<file path="src/rtl/rx_msg_pkg.sv">
// rx_msg_pkg: shared encodings for the UART message receiver.
// Frame FSM states, unloader states, default start-of-frame byte.
package rx_msg_pkg;

  typedef enum logic [2:0] {
    HUNT,
    BCNT,
    BODY,
    CKSUM,
    HOLD
  } frm_st_t;

  typedef enum logic [1:0] {
    U_IDLE,
    U_WAIT,
    U_CAP
  } uld_st_t;

  localparam logic [7:0] SOF_DEFAULT = 8'h7E;

endpackage

</file>
<file path="src/rtl/rx_byte_unloader.sv">
// rx_byte_unloader: 3-cycle uart unload handshake, one byte per pass.
// Ports: ct_rxclk, reset (async low), rx_empty/rx_data in,
// hold in (no strobes while set), uld_rx_data, byte_q, byte_v out.
module rx_byte_unloader
  import rx_msg_pkg::*;
(
  input  logic       ct_rxclk,
  input  logic       reset,
  input  logic       rx_empty,
  input  logic [7:0] rx_data,
  input  logic       hold,
  output logic       uld_rx_data,
  output logic [7:0] byte_q,
  output logic       byte_v
);

  uld_st_t st_q, st_d;

  // rx_data is valid from the cycle after the strobe, so the
  // register is loaded leaving U_WAIT and is stable during U_CAP.
  always_ff @(posedge ct_rxclk or negedge reset) begin
    if (!reset) begin
      st_q   <= U_IDLE;
      byte_q <= 8'h00;
    end else begin
      st_q <= st_d;
      if (st_q == U_WAIT) byte_q <= rx_data;
    end
  end

  // reset gates the strobe so it is 0 while reset is held.
  always_comb begin
    st_d        = st_q;
    uld_rx_data = 1'b0;
    byte_v      = 1'b0;
    unique case (st_q)
      U_IDLE: begin
        if (!rx_empty && !hold && reset) begin
          uld_rx_data = 1'b1;
          st_d        = U_WAIT;
        end
      end
      U_WAIT: st_d = U_CAP;
      U_CAP: begin
        byte_v = 1'b1;
        st_d   = U_IDLE;
      end
      default: st_d = U_IDLE;
    endcase
  end

endmodule

</file>
<file path="src/rtl/rx_msg_controller.sv">
// rx_msg_controller: frames uart bytes as [SOF][COUNT][BODY]([CKSUM])
// and holds one message for a consumer with valid/ack.
// Ports: ct_rxclk, reset (async low); uart rx_empty/rx_data/uld_rx_data;
// msg_valid/msg_ack/msg_len/msg_rd_idx/msg_rd_data;
// err_timeout/err_len/err_cksum pulses.
// Option: RX_CKSUM_EN adds a trailing checksum byte.
module rx_msg_controller
  import rx_msg_pkg::*;
#(
  parameter logic [7:0] SOF_BYTE    = SOF_DEFAULT,
  parameter int         MAX_BYTES   = 10,
  parameter int         LEN_W       = 4,
  parameter int         TIMEOUT_CYC = 100
) (
  input  logic             ct_rxclk,
  input  logic             reset,
  input  logic             rx_empty,
  input  logic [7:0]       rx_data,
  output logic             uld_rx_data,
  output logic             msg_valid,
  input  logic             msg_ack,
  output logic [LEN_W-1:0] msg_len,
  input  logic [LEN_W-1:0] msg_rd_idx,
  output logic [7:0]       msg_rd_data,
  output logic             err_timeout,
  output logic             err_len,
  output logic             err_cksum
);

  localparam int TW = $clog2(TIMEOUT_CYC + 1);
  localparam logic [TW-1:0] T_LAST = TW'(TIMEOUT_CYC - 1);
  localparam logic [7:0] MAX8 = 8'(MAX_BYTES);

  frm_st_t st_q, st_d;

  logic [7:0]       byte_q;
  logic             byte_v;
  logic [LEN_W-1:0] cnt;
  logic [LEN_W-1:0] idx;
  logic [TW-1:0]    timer;
  logic [7:0]       mem [MAX_BYTES];

  logic clr, ld_cnt, wr;
  logic to_d, len_d;
  logic in_frame, tmo_hit, len_bad, last;

  rx_byte_unloader u_uld (
    .ct_rxclk    (ct_rxclk),
    .reset       (reset),
    .rx_empty    (rx_empty),
    .rx_data     (rx_data),
    .hold        (st_q == HOLD),
    .uld_rx_data (uld_rx_data),
    .byte_q      (byte_q),
    .byte_v      (byte_v)
  );

  assign in_frame = (st_q == BCNT) ||
                    (st_q == BODY) ||
                    (st_q == CKSUM);
  // A byte arriving on the expiry cycle wins over the timeout.
  assign tmo_hit  = in_frame && !byte_v &&
                    (timer == T_LAST);
  assign len_bad  = (byte_q == 8'd0) || (byte_q > MAX8);
  assign last     = (idx == cnt - LEN_W'(1));

`ifdef RX_CKSUM_EN
  logic [7:0] sum;
  logic       ck_d;
`endif

  always_comb begin
    st_d   = st_q;
    clr    = 1'b0;
    ld_cnt = 1'b0;
    wr     = 1'b0;
    to_d   = 1'b0;
    len_d  = 1'b0;
`ifdef RX_CKSUM_EN
    ck_d   = 1'b0;
`endif
    if (tmo_hit) begin
      st_d = HUNT;
      to_d = 1'b1;
    end else begin
      unique case (st_q)
        HUNT: begin
          if (byte_v && byte_q == SOF_BYTE) begin
            st_d = BCNT;
            clr  = 1'b1;
          end
        end
        BCNT: begin
          if (byte_v) begin
            if (len_bad) begin
              st_d  = HUNT;
              len_d = 1'b1;
            end else begin
              st_d   = BODY;
              ld_cnt = 1'b1;
            end
          end
        end
        BODY: begin
          if (byte_v) begin
            wr = 1'b1;
`ifdef RX_CKSUM_EN
            if (last) st_d = CKSUM;
`else
            if (last) st_d = HOLD;
`endif
          end
        end
`ifdef RX_CKSUM_EN
        CKSUM: begin
          if (byte_v) begin
            if (byte_q == sum) begin
              st_d = HOLD;
            end else begin
              st_d = HUNT;
              ck_d = 1'b1;
            end
          end
        end
`endif
        HOLD: begin
          if (msg_ack) st_d = HUNT;
        end
        default: st_d = HUNT;
      endcase
    end
  end

  always_ff @(posedge ct_rxclk or negedge reset) begin
    if (!reset) begin
      st_q        <= HUNT;
      cnt         <= '0;
      idx         <= '0;
      timer       <= '0;
      err_timeout <= 1'b0;
      err_len     <= 1'b0;
      for (int i = 0; i < MAX_BYTES; i++)
        mem[i] <= 8'h00;
    end else begin
      st_q        <= st_d;
      err_timeout <= to_d;
      err_len     <= len_d;
      if (clr) begin
        cnt <= '0;
        idx <= '0;
      end
      if (ld_cnt) cnt <= byte_q[LEN_W-1:0];
      if (wr) begin
        mem[idx] <= byte_q;
        idx      <= idx + 1'b1;
      end
      if (byte_v || !in_frame || tmo_hit)
        timer <= '0;
      else
        timer <= timer + 1'b1;
    end
  end

`ifdef RX_CKSUM_EN
  always_ff @(posedge ct_rxclk or negedge reset) begin
    if (!reset) begin
      sum       <= 8'h00;
      err_cksum <= 1'b0;
    end else begin
      err_cksum <= ck_d;
      if (clr)
        sum <= 8'h00;
      else if (wr)
        sum <= sum + byte_q;
    end
  end
`else
  assign err_cksum = 1'b0;
`endif

  assign msg_valid   = (st_q == HOLD);
  assign msg_len     = msg_valid ? cnt : '0;
  assign msg_rd_data = (msg_rd_idx < msg_len) ?
                       mem[msg_rd_idx] : 8'h00;

endmodule
</file>
<file path="config.mk">
export PLATFORM = asap7
export DESIGN_NAME = rx_msg_controller
export DESIGN_NICKNAME = d
export VERILOG_FILES = /design/src/rtl/rx_msg_pkg.sv /design/src/rtl/rx_byte_unloader.sv /design/src/rtl/rx_msg_controller.sv
export SDC_FILE = /design/constraint.sdc
export NUM_CORES = 1
export LEC_CHECK = 0
export BUFFER_PORTS_ARGS = -buffer_cell BUFx2_ASAP7_75t_R
export CAP_MARGIN = 20
export CORE_MARGIN = 1.5
export CORE_UTILIZATION = 29
export CORNER = BC
export DETAILED_ROUTE_END_ITERATION = 7
export GPL_TIMING_DRIVEN = 0
export PLACE_DENSITY_LB_ADDON = 0.25
export SLEW_MARGIN = 25
export SYNTH_ARGS = -nofsm -noshare
export SYNTH_HDL_FRONTEND = slang
export SYNTH_SLANG_ARGS = --single-unit
</file>
<file path="constraint.sdc">
# times in ps, capacitances in fF
create_clock -name ct_rxclk -period 605 [get_ports ct_rxclk]
set_clock_uncertainty 5 [all_clocks]
set_input_delay 90.75 -clock ct_rxclk [delete_from_list [all_inputs] [get_ports ct_rxclk]]
set_output_delay 90.75 -clock ct_rxclk [all_outputs]
set_load 2 [all_outputs]
</file>
<file path="asap7_excerpts/config.mk">
# From asap7/config.mk (excerpt)
# A value set with ?= is a default, which the design's own settings replace.
export DONT_USE_CELLS          = *x1p*_ASAP7* *xp*_ASAP7*
export DONT_USE_CELLS          += SDF* ICG*
export IO_PLACER_H             ?= M4
export IO_PLACER_V             ?= M5
export PLACE_DENSITY ?= 0.60
export MIN_ROUTING_LAYER       ?= M2
export MIN_CLK_ROUTING_LAYER   ?= M4
export MAX_ROUTING_LAYER       ?= M7
</file>
<file path="asap7_excerpts/tech.lef">
# From asap7/lef/asap7_tech_1x_201209.lef (excerpt)
LAYER M2
  TYPE ROUTING ;
  DIRECTION HORIZONTAL ;
  WIDTH 0.018 ;
  PITCH 0.045 0.036 ;
END M2
LAYER M3
  TYPE ROUTING ;
  DIRECTION VERTICAL ;
  PITCH 0.036 ;
  WIDTH 0.018 ;
END M3
LAYER M4
  TYPE ROUTING ;
  DIRECTION HORIZONTAL ;
  PITCH 0.048 ;
  WIDTH 0.024 ;
END M4
LAYER M5
  TYPE ROUTING ;
  DIRECTION VERTICAL ;
  PITCH 0.048 ;
  WIDTH 0.024 ;
END M5
LAYER M6
  TYPE ROUTING ;
  DIRECTION HORIZONTAL ;
  PITCH 0.064 ;
  WIDTH 0.032 ;
END M6
LAYER M7
  TYPE ROUTING ;
  DIRECTION VERTICAL ;
  PITCH 0.064 ;
  WIDTH 0.032 ;
  TYPE ROUTING ;
  DIRECTION VERTICAL ;
END M7
# From asap7/lef/asap7sc7p5t_28_R_1x_220121a.lef (excerpt)
SITE asap7sc7p5t
  CLASS CORE ;
  SIZE 0.054 BY 0.270 ;
END asap7sc7p5t
</file>
<file path="asap7_excerpts/setRC.tcl">
# From asap7/setRC.tcl (excerpt)
# kohm/um and fF/um, for estimates until the routed wires are extracted.
set_layer_rc -layer M2 -resistance 4.62311E-02 -capacitance 1.84542E-01
set_layer_rc -layer M3 -resistance 3.63251E-02 -capacitance 1.53955E-01
set_layer_rc -layer M4 -resistance 2.03083E-02 -capacitance 1.89434E-01
set_layer_rc -layer M5 -resistance 1.93005E-02 -capacitance 1.71593E-01
set_layer_rc -layer M6 -resistance 1.18619E-02 -capacitance 1.76146E-01
set_layer_rc -layer M7 -resistance 1.25311E-02 -capacitance 1.47030E-01
set_wire_rc -signal -resistance 3.23151E-02 -capacitance 1.73323E-01
set_wire_rc -clock -resistance 5.13971E-02 -capacitance 1.44549E-01
</file>
<file path="asap7_excerpts/cells.lib">
/* An excerpt, not the whole library; the values are those that the flow read. Cells: for some kinds
   of gate, the type with the most total area after synthesis of run 1. It also covers part of the
   worst setup path after synthesis of run 1. Some of that path's arcs have their delay table, with
   only the index points near the path's slews and loads. Where several tables fit an arc's edges,
   the slowest sets its delay; tables that set no delay on this path are left out. Further tables
   are examples, with their first few index points only. Units and nominal conditions, the same in
   each file, are given once. Other cells, attributes and tables are omitted. */
/* asap7/lib/NLDM/asap7sc7p5t_AO_RVT_FF_nldm_211120.lib.gz */
library (asap7sc7p5t_AO_RVT_FF_nldm_211120) {
  delay_model : table_lookup;
  capacitive_load_unit (1,ff);
  leakage_power_unit : "1pW";
  time_unit : "1ps";
  voltage_unit : "1V";
  input_threshold_pct_fall : 50;
  input_threshold_pct_rise : 50;
  nom_temperature : 0;
  nom_voltage : 0.77;
  output_threshold_pct_fall : 50;
  output_threshold_pct_rise : 50;
  slew_lower_threshold_pct_fall : 10;
  slew_lower_threshold_pct_rise : 10;
  slew_upper_threshold_pct_fall : 90;
  slew_upper_threshold_pct_rise : 90;
  operating_conditions (PVT_0P77V_0C) {
    process : 1;
    temperature : 0;
    voltage : 0.77;
  }
  lu_table_template (delay_template_7x7_x1) {
    variable_1 : input_net_transition;
    variable_2 : total_output_net_capacitance;
  }
  cell (AO33x2_ASAP7_75t_R) {
    area : 0.1458;
    pin (Y) {
      direction : output;
      function : "(A1 * A2 * A3) + (B1 * B2 * B3)";
      timing () {
        related_pin : "B2";
        timing_sense : positive_unate;
        timing_type : combinational;
        when : "(A1 * A2 * !A3 * B1 * B3)";
        cell_fall (delay_template_7x7_x1) {
          index_1 ("5, 10");
          index_2 ("1.44, 2.88, 5.76");
          values ( \
            "28.2869, 31.272, 36.0152", \
            "29.753, 32.7496, 37.5286" \
          );
        }
      }
    }
    pin (A1) {
      direction : input;
      capacitance : 0.545852;
    }
    pin (A2) {
      direction : input;
      capacitance : 0.48147;
    }
    pin (A3) {
      direction : input;
      capacitance : 0.514887;
    }
    pin (B1) {
      direction : input;
      capacitance : 0.579361;
    }
    pin (B2) {
      direction : input;
      capacitance : 0.521092;
    }
    pin (B3) {
      direction : input;
      capacitance : 0.542474;
    }
  }
  cell (AOI21x1_ASAP7_75t_R) {
    area : 0.11664;
    leakage_power () {
      value : 80.7926;
    }
    pin (Y) {
      direction : output;
      function : "(!A1 * !B) + (!A2 * !B)";
    }
    pin (A1) {
      direction : input;
      capacitance : 1.23979;
    }
    pin (A2) {
      direction : input;
      capacitance : 1.08977;
    }
    pin (B) {
      direction : input;
      capacitance : 1.24162;
    }
  }
}
/* asap7/lib/NLDM/asap7sc7p5t_INVBUF_RVT_FF_nldm_220122.lib.gz */
library (asap7sc7p5t_INVBUF_RVT_FF_nldm_211120) {
  lu_table_template (delay_template_7x7_x1) {
    variable_1 : input_net_transition;
    variable_2 : total_output_net_capacitance;
  }
  cell (BUFx2_ASAP7_75t_R) {
    area : 0.0729;
    pin (Y) {
      direction : output;
      function : "A";
      timing () {
        related_pin : "A";
        timing_sense : positive_unate;
        timing_type : combinational;
        cell_fall (delay_template_7x7_x1) {
          index_1 ("5, 10, 20, 40");
          index_2 ("2.88, 5.76, 11.52");
          values ( \
            "15.6055, 19.421, 26.363", \
            "17.2451, 21.0313, 27.9712", \
            "20.3794, 24.1683, 31.066", \
            "25.2633, 29.1814, 36.1697" \
          );
        }
      }
    }
    pin (A) {
      direction : input;
      capacitance : 0.577042;
    }
  }
}
/* asap7/lib/NLDM/asap7sc7p5t_OA_RVT_FF_nldm_211120.lib.gz */
library (asap7sc7p5t_OA_RVT_FF_nldm_211120) {
  lu_table_template (delay_template_7x7_x1) {
    variable_1 : input_net_transition;
    variable_2 : total_output_net_capacitance;
  }
  cell (OA211x2_ASAP7_75t_R) {
    area : 0.11664;
    pin (Y) {
      direction : output;
      function : "(A1 * B * C) + (A2 * B * C)";
      timing () {
        related_pin : "A2";
        timing_sense : positive_unate;
        timing_type : combinational;
        cell_fall (delay_template_7x7_x1) {
          index_1 ("10, 20");
          index_2 ("1.44, 2.88");
          values ( \
            "23.5575, 26.3436", \
            "26.6167, 29.4031" \
          );
        }
      }
    }
    pin (A1) {
      direction : input;
      capacitance : 0.541166;
    }
    pin (A2) {
      direction : input;
      capacitance : 0.570419;
    }
    pin (B) {
      direction : input;
      capacitance : 0.437017;
    }
    pin (C) {
      direction : input;
      capacitance : 0.447261;
    }
  }
}
/* asap7/lib/NLDM/asap7sc7p5t_SIMPLE_RVT_FF_nldm_211120.lib.gz */
library (asap7sc7p5t_SIMPLE_RVT_FF_nldm_250407) {
  lu_table_template (delay_template_7x7) {
    variable_1 : input_net_transition;
    variable_2 : total_output_net_capacitance;
  }
  cell (AND2x2_ASAP7_75t_R) {
    area : 0.08748;
    pin (Y) {
      direction : output;
      function : "(A * B)";
      timing () {
        related_pin : "B";
        timing_sense : positive_unate;
        timing_type : combinational;
        cell_fall (delay_template_7x7) {
          index_1 ("5, 10");
          index_2 ("1.44, 2.88");
          values ( \
            "13.9294, 16.1726", \
            "15.5715, 17.8149" \
          );
        }
      }
    }
    pin (A) {
      direction : input;
      capacitance : 0.565527;
    }
    pin (B) {
      direction : input;
      capacitance : 0.577011;
    }
  }
  cell (AND3x1_ASAP7_75t_R) {
    area : 0.08748;
    cell_leakage_power : 64.4823;
    leakage_power () {
      value : 64.4823;
    }
    pin (Y) {
      direction : output;
      function : "(A * B * C)";
    }
    pin (A) {
      direction : input;
      capacitance : 0.653322;
    }
    pin (B) {
      direction : input;
      capacitance : 0.612447;
    }
    pin (C) {
      direction : input;
      capacitance : 0.645417;
    }
  }
  cell (NAND2x1_ASAP7_75t_R) {
    area : 0.08748;
    cell_leakage_power : 73.0228;
    leakage_power () {
      value : 73.0228;
    }
    pin (Y) {
      direction : output;
      function : "(!A) + (!B)";
    }
    pin (A) {
      direction : input;
      capacitance : 1.07898;
    }
    pin (B) {
      direction : input;
      capacitance : 1.08055;
    }
  }
  cell (OR3x1_ASAP7_75t_R) {
    area : 0.08748;
    pin (Y) {
      direction : output;
      function : "(A) + (B) + (C)";
      timing () {
        related_pin : "C";
        timing_sense : positive_unate;
        timing_type : combinational;
        cell_fall (delay_template_7x7) {
          index_1 ("5, 10, 20");
          index_2 ("0.72, 1.44");
          values ( \
            "19.7481, 22.3152", \
            "20.6325, 23.1986", \
            "22.3352, 24.8895" \
          );
        }
      }
    }
    pin (A) {
      direction : input;
      capacitance : 0.653695;
    }
    pin (B) {
      direction : input;
      capacitance : 0.613187;
    }
    pin (C) {
      direction : input;
      capacitance : 0.646268;
    }
  }
}
/* asap7/lib/NLDM/asap7sc7p5t_SEQ_RVT_FF_nldm_220123.lib */
library (asap7sc7p5t_SEQ_RVT_FF_nldm_220123) {
  power_lut_template (passive_power_template_7x1) {
    variable_1 : input_transition_time;
  }
  cell (DFFASRHQNx1_ASAP7_75t_R) {
    area : 0.37908;
    leakage_power () {
      value : 190.671;
    }
    pin (QN) {
      direction : output;
      function : "IQN";
    }
    pin (CLK) {
      direction : input;
      capacitance : 0.503152;
      internal_power () {
        when : "(!D * !RESETN * !SETN * !QN)";
        rise_power (passive_power_template_7x1) {
          index_1 ("5, 10");
          values ( \
            "0.3345, 0.32966" \
          );
        }
      }
    }
    pin (D) {
      direction : input;
      capacitance : 0.623429;
    }
    pin (RESETN) {
      direction : input;
      capacitance : 0.802909;
    }
    pin (SETN) {
      direction : input;
      capacitance : 1.16446;
    }
    ff (IQN,IQNN) {
      clear : "!SETN";
      clocked_on : "CLK";
      next_state : "!D";
      preset : "!RESETN";
    }
  }
}
</file>
# Use of the excerpt's cells after synthesis of run 1
# synth_cell_usage
cell,n,total_area_um2
DFFASRHQNx1,110,41.699
NAND2x1,79,6.911
AOI21x1,54,6.299
AND3x1,58,5.074
OA211x2,33,3.849
AND2x2,31,2.712
BUFx2,32,2.333
OR3x1,23,2.012
AO33x2,6,0.875
types not in the excerpt (29),194,17.073
total,620,88.836

# Slew, load and delay along the worst setup path after synthesis of run 1
# Ideal clock, no wire load.
# synth_path_start
path_kind,input to output
port_arrival_ps,90.8
# synth_arcs
cell,pins,edges,input_transition_ps,output_load_fF,cell_delay_ps,t_out_ps
BUFx2,A to Y,fall to fall,0.0,8.85,21.5,112.3
BUFx2,A to Y,fall to fall,24.7,5.70,25.3,137.6
OA211x2,A2 to Y,fall to fall,17.5,0.65,24.3,161.9
OR3x1,C to Y,fall to fall,9.2,0.51,19.8,181.6
AO33x2,B2 to Y,fall to fall,7.6,0.58,27.3,208.9
AND2x2,B to Y,fall to fall,9.1,2.00,16.1,225.0
# synth_path_end
t_arrival_ps,225.0
t_required_ps,509.2
path_slack_ps,284.2

==> impl_metrics.sql, run 1 <==
INSERT INTO impl_metrics (metric_group, metric, value, unit) VALUES
('cts', 'number_of_buffers_inserted_by_hold_repair_at_cts', '0', ''),
('timing', 'worst_pin_slew', '88.7', 'ps'),
('critical_path', 'crit-reg2reg-launch', 'u_uld.st_q[1]$_DFFE_PN0P_', ''),
('final_layout', 'final_layout_size_suffix_gt1_share', '27.8', '%'),
('detailed_routing', 'totalWireLength', '2160', 'um'),
('synthesis', 'synth_simple_gate_area_share', '23.9', '%'),
('global_route', 'global_route_wire_length_before_repair', '3190', 'um'),
('global_route', 'grt_use_m4', '1.37', '%'),
('placement', 'gp_congestion', '0.570', ''),
('cts', 'clk_root_buf', 'BUFx4_ASAP7_75t_R', ''),
('cts', 'tritoncts_num_sinks', '110', ''),
('timing', 'timing_max_transition_violations_final', '0', ''),
('final_layout', 'fin_nets', '788', ''),
('synthesis', 'postSynth.asyncResetShare', '100', '%'),
('floorplanning', 'num_io_pins', '33', ''),
('critical_path', 'critical_path.startpoint_type', 'input port', ''),
('synthesis', 'yosys_most_used_dff', 'DFFASRHQNx1_ASAP7_75t_R', ''),
('synthesis', 'postSynthRegisterBits', '110', ''),
('floorplanning', 'floorplan.die_area', '420', 'um^2'),
('synthesis', 'syn-instance-count', '620', ''),
('floorplanning', 'core-area', '301', 'um^2'),
('timing', 'finalCritPeriodShare', '61.3', '%'),
('synthesis', 'yosys.area_share.xor_xnor', '1.08', '%'),
('synthesis', 'main_combinational_cell_family_by_area_after_synthesis', 'simple AND/OR/NAND/NOR gates', ''),
('cts', 'post_cts_resize_count', '0', ''),
('timing', 'max_slew_margin_vs_limit', '72.3', '%'),
('synthesis', 'ys_seq_area_share', '46.9', '%'),
('critical_path', 'crit_required', '509', 'ps'),
('critical_path', 'worst-endpoint-arrival', '275', 'ps'),
('detailed_routing', 'detailroute.via_count', '6285', ''),
('floorplanning', 'rows', '64', ''),
('global_route', 'grt_pass1_vias', '5426', ''),
('cts', 'clk_pin_slew_worst_paths', '24', 'ps'),
('critical_path', 'rrSetupSlack', '362', 'ps'),
('critical_path', 'end_kind', 'output port', ''),
('global_route', 'grt_overflow', '0', ''),
('synthesis', 'synth-compound-area-share', '20.6', '%'),
('synthesis', 'syn-cell-area', '88.8', 'um^2'),
('timing', 'setup_viol', '0', ''),
('detailed_routing', 'drc_errors_left', '0', ''),
('pwr', 'power.density_cell_area', '8780', 'nW/um^2'),
('timing', 'minimum_hold_slack', '31.9', 'ps'),
('detailed_routing', 'detailedRoute.firstPassIterationCount', '4', ''),
('pwr', 'p_leak', '50.2', 'nW'),
('cts', 'cts-root-to-sink-buffers', '2', ''),
('pwr', 'peakVddDrop', '0.00205', 'V'),
('min_path', 'hold_path.class', 'in2async', ''),
('cts', 'clkLatencyLatePin', '52', 'ps'),
('global_route', 'grt.busiest_layer', 'M2', ''),
('floorplanning', 'die_height', '20.5', 'um'),
('timing', 'finalSetupTns', '0', 'ps'),
('synthesis', 'ys_warn_count', '1', ''),
('final_layout', 'synthToLayoutAreaGrowth', '15.1', '%'),
('status', 'outcome', 'finished, final reports clean', ''),
('synthesis', 'synth_adder_area_share', '0', '%'),
('final_layout', 'finalCoreUtilization', '33.9', '%'),
('global_route', 'grt_util_m2', '15.4', '%'),
('detailed_routing', 'remaining_number_of_nets_flagged_by_the_antenna_check_after_routing', '0', ''),
('placement', 'hpwl', '1590', 'um'),
('global_route', 'globalRoutem3Util', '12.6', '%'),
('critical_path', 'ff2ff_path_depth', '9', ''),
('critical_path', 'path_max_fanout', '10', ''),
('detailed_routing', 'avgViaCountPerCell', '6.94', ''),
('cts', 'tritoncts.num_buffers', '9', ''),
('synthesis', 'synth_cell_type_count', '38', ''),
('detailed_routing', 'post_drt_wl_per_cell', '2.39', 'um'),
('floorplanning', 'start_util', '29.5', '%'),
('flow_run', 'max_cap_viol_count', '0', ''),
('placement', 'total_of_buffers_placed_on_input_and_output_ports', '29', ''),
('final_layout', 'fillCellCount', '1525', ''),
('timing', 'final_period_minus_worst_setup_slack', '371', 'ps');
-- worst max-delay path by stage --
| stage | start | end | slack, ps | depth (start not counted) |
|---|---|---|---|---|
| 6_report | msg_rd_idx[0] | msg_rd_data[1] | 234 | 8 |
| 5_1_grt | st_q[1]$_DFFE_PN0P_ | msg_rd_data[1] | 222 | 9 |
| 4_1_cts | st_q[1]$_DFFE_PN0P_ | msg_rd_data[1] | 231 | 9 |
| 3_5_place_dp | msg_rd_idx[0] | msg_rd_data[2] | 237 | 8 |
| 3_3_place_gp | reset | uld_rx_data | 203 | 3 |
| 2_1_floorplan | msg_rd_idx[1] | msg_rd_data[2] | 284 | 6 |
-- synth_stat cells (4+ instances only) --
| library cell | count | area, um^2 |
|---|---|---|
| AND2x2_ASAP7_75t_R | 31 | 2.71 |
| AND3x1_ASAP7_75t_R | 58 | 5.07 |
| AND4x1_ASAP7_75t_R | 6 | 0.612 |
| AO21x1_ASAP7_75t_R | 21 | 1.84 |
| AO33x2_ASAP7_75t_R | 6 | 0.875 |
| AOI21x1_ASAP7_75t_R | 54 | 6.30 |
| BUFx2_ASAP7_75t_R | 32 | 2.33 |
| BUFx3_ASAP7_75t_R | 8 | 0.700 |
| BUFx6f_ASAP7_75t_R | 4 | 0.583 |
| DFFASRHQNx1_ASAP7_75t_R | 110 | 41.7 |
| INVx1_ASAP7_75t_R | 59 | 2.58 |
| NAND2x1_ASAP7_75t_R | 79 | 6.91 |
| NOR2x1_ASAP7_75t_R | 17 | 1.49 |
| OA211x2_ASAP7_75t_R | 33 | 3.85 |
| OA21x2_ASAP7_75t_R | 33 | 3.37 |
| OAI21x1_ASAP7_75t_R | 7 | 0.816 |
| OAI22x1_ASAP7_75t_R | 4 | 0.583 |
| OR3x1_ASAP7_75t_R | 23 | 2.01 |
| XOR2x2_ASAP7_75t_R | 4 | 0.642 |
-- state kept, by name, indices dropped and copies added (netlist names) --
signal        count
cnt               4
err_len           1
err_timeout       1
timer             7
idx               4
mem              80
u_uld.st_q        2
u_uld.byte_q      8
st_q              3
-- metrics by stage --
step / power [mW] / setup slack (ps) / instance area [um^2]
floorplan: 0.687 / 284 / 93.6
global placement: 0.741 / 203 / 99.5
detailed placement: 0.745 / 237 / 100
CTS: 0.901 / 231 / 102
global route: 0.929 / 222 / 102
finish: 0.898 / 234 / 102
-- placed cells by master, fill, tap and decap left out, types with 2 or more instances in the layout --
cell type                Yosys  final
INVx3_ASAP7_75t_R            1      2
AND3x1_ASAP7_75t_R          58     58
NAND2x1_ASAP7_75t_R         79     79
AO21x1_ASAP7_75t_R          21     21
BUFx2_ASAP7_75t_R           32     60
AO33x2_ASAP7_75t_R           6      6
AND4x1_ASAP7_75t_R           6      6
INVx1_ASAP7_75t_R           59     59
AOI21x1_ASAP7_75t_R         54     54
OAI21x1_ASAP7_75t_R          7      7
XNOR2x2_ASAP7_75t_R          2      2
INVx2_ASAP7_75t_R            2      2
AO32x1_ASAP7_75t_R           2      2
OR2x2_ASAP7_75t_R            3      3
DFFASRHQNx1_ASAP7_75t_R    110    110
OR3x1_ASAP7_75t_R           23     23
NAND3x1_ASAP7_75t_R          2      2
OA21x2_ASAP7_75t_R          33     33
AND5x1_ASAP7_75t_R           2      2
TIEHIx1_ASAP7_75t_R          1    110
BUFx6f_ASAP7_75t_R           4      4
BUFx3_ASAP7_75t_R            8      9
OA211x2_ASAP7_75t_R         33     33
BUFx16f_ASAP7_75t_R          0      3
BUFx4_ASAP7_75t_R            0      9
OR4x1_ASAP7_75t_R            3      3
INVx5_ASAP7_75t_R            0      4
NOR2x1_ASAP7_75t_R          17     17
OR5x1_ASAP7_75t_R            2      2
XOR2x2_ASAP7_75t_R           4      4
NAND2x2_ASAP7_75t_R          3      3
AND2x2_ASAP7_75t_R          31     31
OAI22x1_ASAP7_75t_R          4      4
-- per-layer routing --
| metal | vias to the layer above | part of all wire, % | routed length (um) |
|---|---|---|---|
| M5 | 0 | 2.0 | 43 |
| M3 | 244 | 50 | 1070 |
| M1 | 2293 | - | - |
| M4 | 31 | 5.6 | 121 |
| M7 | - | 0 | 0 |
| M2 | 3717 | 43 | 923 |
| M6 | 0 | 0 | 0 |
-- worst max-delay path, cell delays in order --
cell and delay (ps):
BUFx2_ASAP7_75t_R 22, INVx1_ASAP7_75t_R 16, BUFx2_ASAP7_75t_R 27, OA211x2_ASAP7_75t_R 33, OR3x1_ASAP7_75t_R 24, AO33x2_ASAP7_75t_R 31
AND2x2_ASAP7_75t_R 14, BUFx2_ASAP7_75t_R 15
-- final cells by class --
cell class / instances / area, um^2 / area share [%]
timing repair buffer: 32 / 3.09 / 3.02
tie: 111 / 4.86 / 4.75
tap: 128 / 3.73 / 3.65
clock buffer: 11 / 1.33 / 1.30
inverter: 62 / 2.77 / 2.71
sequential: 110 / 41.7 / 40.8
clock inverter: 5 / 0.481 / 0.471
multi-input combinational: 401 / 40.5 / 39.7
buffer: 45 / 3.73 / 3.65
-- cell families (layout without fill, tap and decap cells) --
family                 Yosys count  in the layout
buffers and inverters          107            155
AND/OR/NAND/NOR                232            232
AO/OA/AOI/OAI                  163            163
other                            2            111
XOR/XNOR                         6              6
flip-flops                     110            110
-- power breakdown --
group          leakage (nW)  internal, mW  total, mW  switching (mW)
Clock                  1.44        0.0610      0.161          0.0995
Combinational          36.8         0.153      0.327           0.174
Sequential             11.9         0.342      0.410          0.0675
(Power assumes the default switching activity.)
==> inputs of run 2 (changes only) <==
- clock period: 605 -> 320 ps (I/O delays scaled with it)
==> run 2 against run 1 <==
Against the previous run:
- setup slack lost 220 ps
- worst hold slack lost 28 ps
- global-route usage is essentially flat
- sequential power grew 89%
- first-iteration DRC count grew 6.1%
- sequential share of layout area shrank 0.27 points
- core utilization grew 0.22 points
- critical endpoint is now msg_rd_data[2]
- largest cell class unchanged
- largest power group unchanged
==> impl_metrics.sql, run 2 (synthesized netlist as in run 1, its figures left out) <==
INSERT INTO impl_metrics (metric_group, metric, value, unit) VALUES
('critical_path', 'critical_path.startpoint_type', 'flip-flop', ''),
('cts', 'tritoncts_num_sinks', '110', ''),
('cts', 'cts_tree', 'built', ''),
('final_layout', 'largest_registers', 'mem: 80 flops, u_uld.byte_q: 8 flops, timer: 7 flops', ''),
('detailed_routing', 'drc_errors_left', '0', ''),
('final_layout', 'fin_nets', '796', ''),
('floorplanning', 'die_height', '20.5', 'um'),
('global_route', 'grt_pass1_vias', '5467', ''),
('placement', 'gp_congestion', '0.570', ''),
('pwr', 'p_leak', '50.8', 'nW'),
('critical_path', 'worst-endpoint-arrival', '248', 'ps'),
('global_route', 'grt.total_usage', '6.31', '%'),
('floorplanning', 'num_io_pins', '33', ''),
('global_route', 'grt_overflow', '0', ''),
('final_layout', 'largest_register', 'mem', ''),
('final_layout', 'most_frequent_cells_in_the_layout', '110 x DFFASRHQNx1_ASAP7_75t_R, 110 x TIEHIx1_ASAP7_75t_R, 79 x NAND2x1_ASAP7_75t_R', ''),
('critical_path', 'path_max_fanout', '9', ''),
('critical_path', 'critical_path.cell_chain', 'BUFx6f, NAND2x1, OR2x6, INVx1, AO21x1, OA211x2, AND2x2, BUFx2', ''),
('final_layout', 'finalCoreUtilization', '34.1', '%'),
('pwr', 'power.density_cell_area', '16500', 'nW/um^2'),
('floorplanning', 'rows', '64', ''),
('floorplanning', 'die-width', '20.5', 'um'),
('detailed_routing', 'drt_initial_violations', '139', ''),
('timing', 'finalCritPeriodShare', '94.2', '%'),
('timing', 'fmax', '3.32', 'GHz'),
('critical_path', 'critical_path_buf_inv_count', '3', ''),
('detailed_routing', 'remaining_number_of_nets_flagged_by_the_antenna_check_after_routing', '0', ''),
('timing', 'setup_viol', '0', ''),
('timing', 'finalSetupTns', '0', 'ps'),
('timing', 'worst_pin_slew', '88.2', 'ps'),
('detailed_routing', 'avgViaCountPerCell', '6.90', ''),
('global_route', 'global_route_wire_length_before_repair', '3200', 'um'),
('detailed_routing', 'post_drt_wl_per_cell', '2.38', 'um'),
('floorplanning', 'core-area', '301', 'um^2'),
('pwr', 'peakVddDrop', '0.00391', 'V'),
('critical_path', 'max_incr_delay_on_cp', '45', 'ps'),
('final_layout', 'synthToLayoutAreaGrowth', '15.8', '%'),
('cts', 'clk_pin_slew_worst_paths', '23', 'ps'),
('final_layout', 'diodes', '0', ''),
('cts', 'htree_num_levels', '3', ''),
('detailed_routing', 'detailedRoute.firstPassIterationCount', '4', ''),
('global_route', 'grt_max_degree', '41', ''),
('floorplanning', 'floorplan.die_area', '420', 'um^2'),
('final_layout', 'largest_register_ffs', '80', ''),
('detailed_routing', 'detailroute.via_count', '6296', ''),
('placement', 'hpwl', '1590', 'um'),
('timing', 'setup_repair_after_global_routing_missed_its_margin', 'no', ''),
('placement', 'total_of_buffers_placed_on_input_and_output_ports', '29', ''),
('critical_path', 'crit_required', '267', 'ps'),
('flow_run', 'max_cap_viol_count', '0', ''),
('timing', 'final_period_minus_worst_setup_slack', '301', 'ps'),
('min_path', 'hold_path.class', 'in2reg', ''),
('placement', 'placed_cell_area', '100', 'um^2'),
('cts', 'clk_root_buf', 'BUFx4_ASAP7_75t_R', ''),
('timing', 'minimum_hold_slack', '3.96', 'ps'),
('final_layout', 'final_layout_size_suffix_gt1_share', '28.5', '%'),
('timing', 'hold_violations', '0', ''),
('final_layout', 'fillCellCount', '1517', ''),
('critical_path', 'end_kind', 'output port', ''),
('cts', 'clkLatencyLatePin', '52', 'ps'),
('status', 'outcome', 'finished, final reports clean', ''),
('cts', 'cts-root-to-sink-buffers', '2', ''),
('timing', 'timing_max_transition_violations_final', '0', ''),
('critical_path', 'crit_type', 'reg2out', ''),
('final_layout', 'finalInstanceArea', '103', 'um^2'),
('critical_path', 'cp_delay_by_family_top', 'simple AND/OR/NAND/NOR gates', ''),
('cts', 'tritoncts.num_buffers', '9', ''),
('floorplanning', 'start_util', '29.5', '%'),
('timing', 'max_slew_margin_vs_limit', '72.4', '%'),
('critical_path', 'critPathSlowestCell', 'DFFASRHQNx1_ASAP7_75t_R', ''),
('detailed_routing', 'totalWireLength', '2170', 'um');
## run 2: layout make-up
type	instances	area (um^2)	share of cell area, %
tie	111	4.86	4.72
timing repair buffer	42	3.86	3.75
buffer	43	3.54	3.44
clock buffer	11	1.33	1.29
clock inverter	5	0.481	0.468
tap	128	3.73	3.63
inverter	62	2.77	2.69
sequential	110	41.7	40.5
multi-input combinational	401	40.6	39.5
## run 2: worst paths after layout
kind / from / end / slack [ps] / cells after the start
max reg2reg: st_q[1]$_DFFE_PN0P_ / mem[28]$_DFFE_PN0P_ / 78 / 10
min: rx_data[4] / u_uld.byte_q[4]$_DFFE_PN0P_ / 4 / 2
max: st_q[0]$_DFFE_PN0P_ / msg_rd_data[2] / 19 / 8
min reg2reg: mem[32]$_DFFE_PN0P_ / mem[32]$_DFFE_PN0P_ / 35 / 1
min in group asynchronous: reset / err_len$_DFF_PN0_ / 14 / 3
max in group asynchronous: reset / mem[77]$_DFFE_PN0P_ / 203 / 5
## run 2: per-layer routing
| metal | vias up | routed length [um] | part of all wire, % | track usage (%) |
|---|---|---|---|---|
| M1 | 2309 | - | - | - |
| M2 | 3701 | 919 | 42 | 15.4 |
| M3 | 255 | 1080 | 50 | 12.7 |
| M4 | 31 | 126 | 5.8 | 1.39 |
| M5 | 0 | 43 | 2.0 | 1.18 |
| M6 | 0 | 0 | 0 | 0 |
| M7 | - | 0 | 0 | 0 |
## run 2: power by group
part / switching, mW / internal, mW
registers: 0.126 / 0.647
logic: 0.333 / 0.293
clock network: 0.188 / 0.115
## run 2: timing repair
action	4_1_cts	5_1_grt
resized for setup	0	1
hold endpoints to repair	20	1
hold buffers	6	1
endpoints found under the setup margin	8	8
gates cloned	0	0
pin swaps	0	7
setup buffers	1	2
## run 2: through the flow
stage	setup WS, ps	power (mW)	instances
4_1_cts	3.04	1.71	911
5_1_grt	8.72	1.76	913
3_5_place_dp	37.9	1.41	889
2_1_floorplan	75.4	1.30	729
6_report	18.6	1.70	913
3_3_place_gp	3.90	1.40	886
==> inputs of run 3 (changes only) <==
--- a/config.mk
+++ b/config.mk
@@ -9,5 +9,5 @@
 export CAP_MARGIN = 20
 export CORE_MARGIN = 1.5
-export CORE_UTILIZATION = 29
+export CORE_UTILIZATION = 56
 export CORNER = BC
 export DETAILED_ROUTE_END_ITERATION = 7
--- a/constraint.sdc
+++ b/constraint.sdc
@@ -4,3 +4,3 @@
 set_input_delay 48 -clock ct_rxclk [delete_from_list [all_inputs] [get_ports ct_rxclk]]
 set_output_delay 48 -clock ct_rxclk [all_outputs]
-set_load 2 [all_outputs]
+set_load 10 [all_outputs]
==> run 3 against run 2 <==
Against the previous run:
- worst hold slack worse by 0.89 ps
- power down 1.4%
- design area down 0.82%
- sequential power about the same
- sequential share of layout area up 0.34 points
- clock power down 9.6%
- global-route usage up 3.3 points
- clock-buffer cell count down 2
- maximum frequency down 3.1%
- critical path depth unchanged
- via count up 2.4%
- critical path type unchanged
- largest cell class unchanged
==> impl_metrics.sql, run 3 (synthesized netlist as in run 1, its figures left out) <==
INSERT INTO impl_metrics (metric_group, metric, value, unit) VALUES
('global_route', 'grt.total_usage', '9.64', '%'),
('placement', 'placed_instances', '852', ''),
('detailed_routing', 'totalWireLength', '1920', 'um'),
('critical_path', 'end_kind', 'output port', ''),
('timing', 'finalCritPeriodShare', '97.2', '%'),
('pwr', 'p_leak', '51.1', 'nW'),
('cts', 'htree_num_levels', '3', ''),
('timing', 'max_slew_margin_vs_limit', '73.4', '%'),
('cts', 'cts_tree', 'built', ''),
('pwr', 'power.density_cell_area', '16400', 'nW/um^2'),
('global_route', 'grt_pass1_vias', '5797', ''),
('final_layout', 'largest_register', 'mem', ''),
('pwr', 'seq_power_share', '46.2', '%'),
('final_layout', 'largest_register_ffs', '80', ''),
('cts', 'tritoncts_num_sinks', '110', ''),
('placement', 'place_worst_setup_slack', '34.5', 'ps'),
('cts', 'clk_pin_slew_worst_paths', '25', 'ps'),
('floorplanning', 'num_io_pins', '33', ''),
('detailed_routing', 'post_drt_wl_per_cell', '2.19', 'um'),
('critical_path', 'ff2ff_path_depth', '7', ''),
('floorplanning', 'start_util', '56.8', '%'),
('status', 'outcome', 'finished, final reports clean', ''),
('flow_run', 'max_cap_viol_count', '0', ''),
('timing', 'minimum_hold_slack', '3.08', 'ps'),
('global_route', 'grt_overflow', '0', ''),
('detailed_routing', 'drt_initial_violations', '197', ''),
('timing', 'setup_viol', '0', ''),
('detailed_routing', 'detailroute.via_count', '6450', ''),
('floorplanning', 'die-width', '15.6', 'um'),
('final_layout', 'most_frequent_cells_in_the_layout', '110 x DFFASRHQNx1_ASAP7_75t_R, 110 x TIEHIx1_ASAP7_75t_R, 79 x NAND2x1_ASAP7_75t_R', ''),
('final_layout', 'fillCellCount', '863', ''),
('final_layout', 'area_of_combinational_cells_with_multiple_inputs', '40.8', 'um^2'),
('final_layout', 'fin_nets', '795', ''),
('floorplanning', 'core-area', '156', 'um^2'),
('critical_path', 'worst-endpoint-arrival', '258', 'ps'),
('timing', 'final.setup.worst_slack', '8.90', 'ps'),
('critical_path', 'max_incr_delay_on_cp', '45', 'ps'),
('final_layout', 'final-seq-area', '41.7', 'um^2'),
('timing', 'finalSetupTns', '0', 'ps'),
('final_layout', 'finalCoreUtilization', '65.3', '%'),
('detailed_routing', 'avgViaCountPerCell', '7.36', ''),
('final_layout', 'finish.cell_count_without_fillers', '876', ''),
('cts', 'clkLatencyLatePin', '53', 'ps'),
('timing', 'hold_violations', '0', ''),
('floorplanning', 'die_height', '15.6', 'um'),
('timing', 'final_period_minus_worst_setup_slack', '311', 'ps'),
('final_layout', 'largest_registers', 'mem: 80 flops, u_uld.byte_q: 8 flops, timer: 7 flops', ''),
('pwr', 'power.clock.fraction', '16.3', '%'),
('pwr', 'switching_share', '39.0', '%'),
('critical_path', 'critical_path.cell_chain', 'BUFx6f, NAND2x1, OR2x6, INVx1, AO21x1, OA211x2, AND2x2, BUFx4f', ''),
('floorplanning', 'rows', '46', ''),
('final_layout', 'diodes', '0', ''),
('cts', 'cts-root-to-sink-buffers', '2', ''),
('final_layout', 'final_layout_size_suffix_gt1_share', '28.4', '%'),
('pwr', 'p_comb_share', '37.5', '%'),
('critical_path', 'crit_type', 'reg2out', ''),
('global_route', 'global_route_wire_length_before_repair', '2990', 'um'),
('critical_path', 'critPathSlowestCell', 'DFFASRHQNx1_ASAP7_75t_R', ''),
('critical_path', 'crit_required', '267', 'ps'),
('timing', 'timing_max_transition_violations_final', '0', ''),
('floorplanning', 'floorplan.die_area', '243', 'um^2'),
('placement', 'total_of_buffers_placed_on_input_and_output_ports', '29', ''),
('min_path', 'hold_path.class', 'in2reg', ''),
('cts', 'tritoncts.num_buffers', '9', ''),
('pwr', 'peakVddDrop', '0.00496', 'V'),
('final_layout', 'synthToLayoutAreaGrowth', '14.9', '%'),
('detailed_routing', 'remaining_number_of_nets_flagged_by_the_antenna_check_after_routing', '0', ''),
('cts', 'clk_root_buf', 'BUFx4_ASAP7_75t_R', ''),
('pwr', 'internal_power', '1.02', 'mW'),
('timing', 'worst_pin_slew', '85.0', 'ps'),
('placement', 'hpwl', '1430', 'um'),
('placement', 'gp_congestion', '0.595', ''),
('pwr', 'netSwitchingPower', '0.655', 'mW'),
('critical_path', 'critical_path.startpoint_type', 'flip-flop', ''),
('detailed_routing', 'drc_errors_left', '0', ''),
('critical_path', 'path_max_fanout', '9', ''),
('min_path', 'hold_path_depth', '2', ''),
('detailed_routing', 'detailedRoute.firstPassIterationCount', '4', ''),
('timing', 'fmax', '3.21', 'GHz'),
('global_route', 'grt_max_degree', '46', '');
run 3: metal layers:
metal	track usage (%)	share of wire, %	wire (um)	vias to the layer above
M4	2.44	12	234	55
M7	0	0	0	-
M2	21.4	33	633	3607
M5	2.64	3.0	58	0
M6	0	0	0	0
M1	-	-	-	2307
M3	20.4	52	988	481
run 3: per-stage QoR:
step           instance area [um^2]  total power [mW]
6_report                        102              1.68
5_1_grt                         102              1.73
4_1_cts                         101              1.67
3_5_place_dp                   99.1              1.41
3_3_place_gp                   98.4              1.39
2_1_floorplan                  93.6              1.30
run 3: cell type report:
class                   count  area share (%)
multi-input cells         401            40.0
plain buffers              43            3.47
clock inverters             7           0.857
tie cells                 111            4.76
flip-flops and latches    110            40.9
well taps                  92            2.63
clock buffers               9           0.900
inverters                  62            2.71
repair buffers             41            3.83
run 3: critical path, delay by kind of cell (launching register included):
family	cells	cell delay (ps)
simple gates	3	56
compound gates	2	53
buf+inv	3	46
flops	1	45
run 3: power groups by stage:
stage | Clock (mW) | Combinational, mW | Sequential (mW)
3_3_place_gp | 0 | 0.605 | 0.787
3_5_place_dp | 0 | 0.616 | 0.791
2_1_floorplan | 0 | 0.527 | 0.774
6_report | 0.274 | 0.630 | 0.775
4_1_cts | 0.275 | 0.622 | 0.775
5_1_grt | 0.288 | 0.655 | 0.783
run 3: final timing paths:
path	start	endpoint	slack, ps
min	rx_data[0]	u_uld.byte_q[0]$_DFFE_PN0P_	3
max in group asynchronous	reset	mem[16]$_DFFE_PN0P_	213
min in group asynchronous	reset	mem[5]$_DFFE_PN0P_	5
min reg2reg	mem[47]$_DFFE_PN0P_	mem[47]$_DFFE_PN0P_	35
max reg2reg	u_uld.st_q[1]$_DFFE_PN0P_	mem[61]$_DFFE_PN0P_	76
max	st_q[0]$_DFFE_PN0P_	msg_rd_data[4]	9
run 3: what timing repair did:
| action | CTS | global route |
|---|---|---|
| hold buffers | 1 | 5 |
| endpoints found under the hold margin | 12 | 5 |
| endpoints found under the setup margin | 8 | 8 |
| gates resized for setup | 16 | 4 |
| pin swaps | 0 | 7 |
| setup buffers | 1 | 3 |
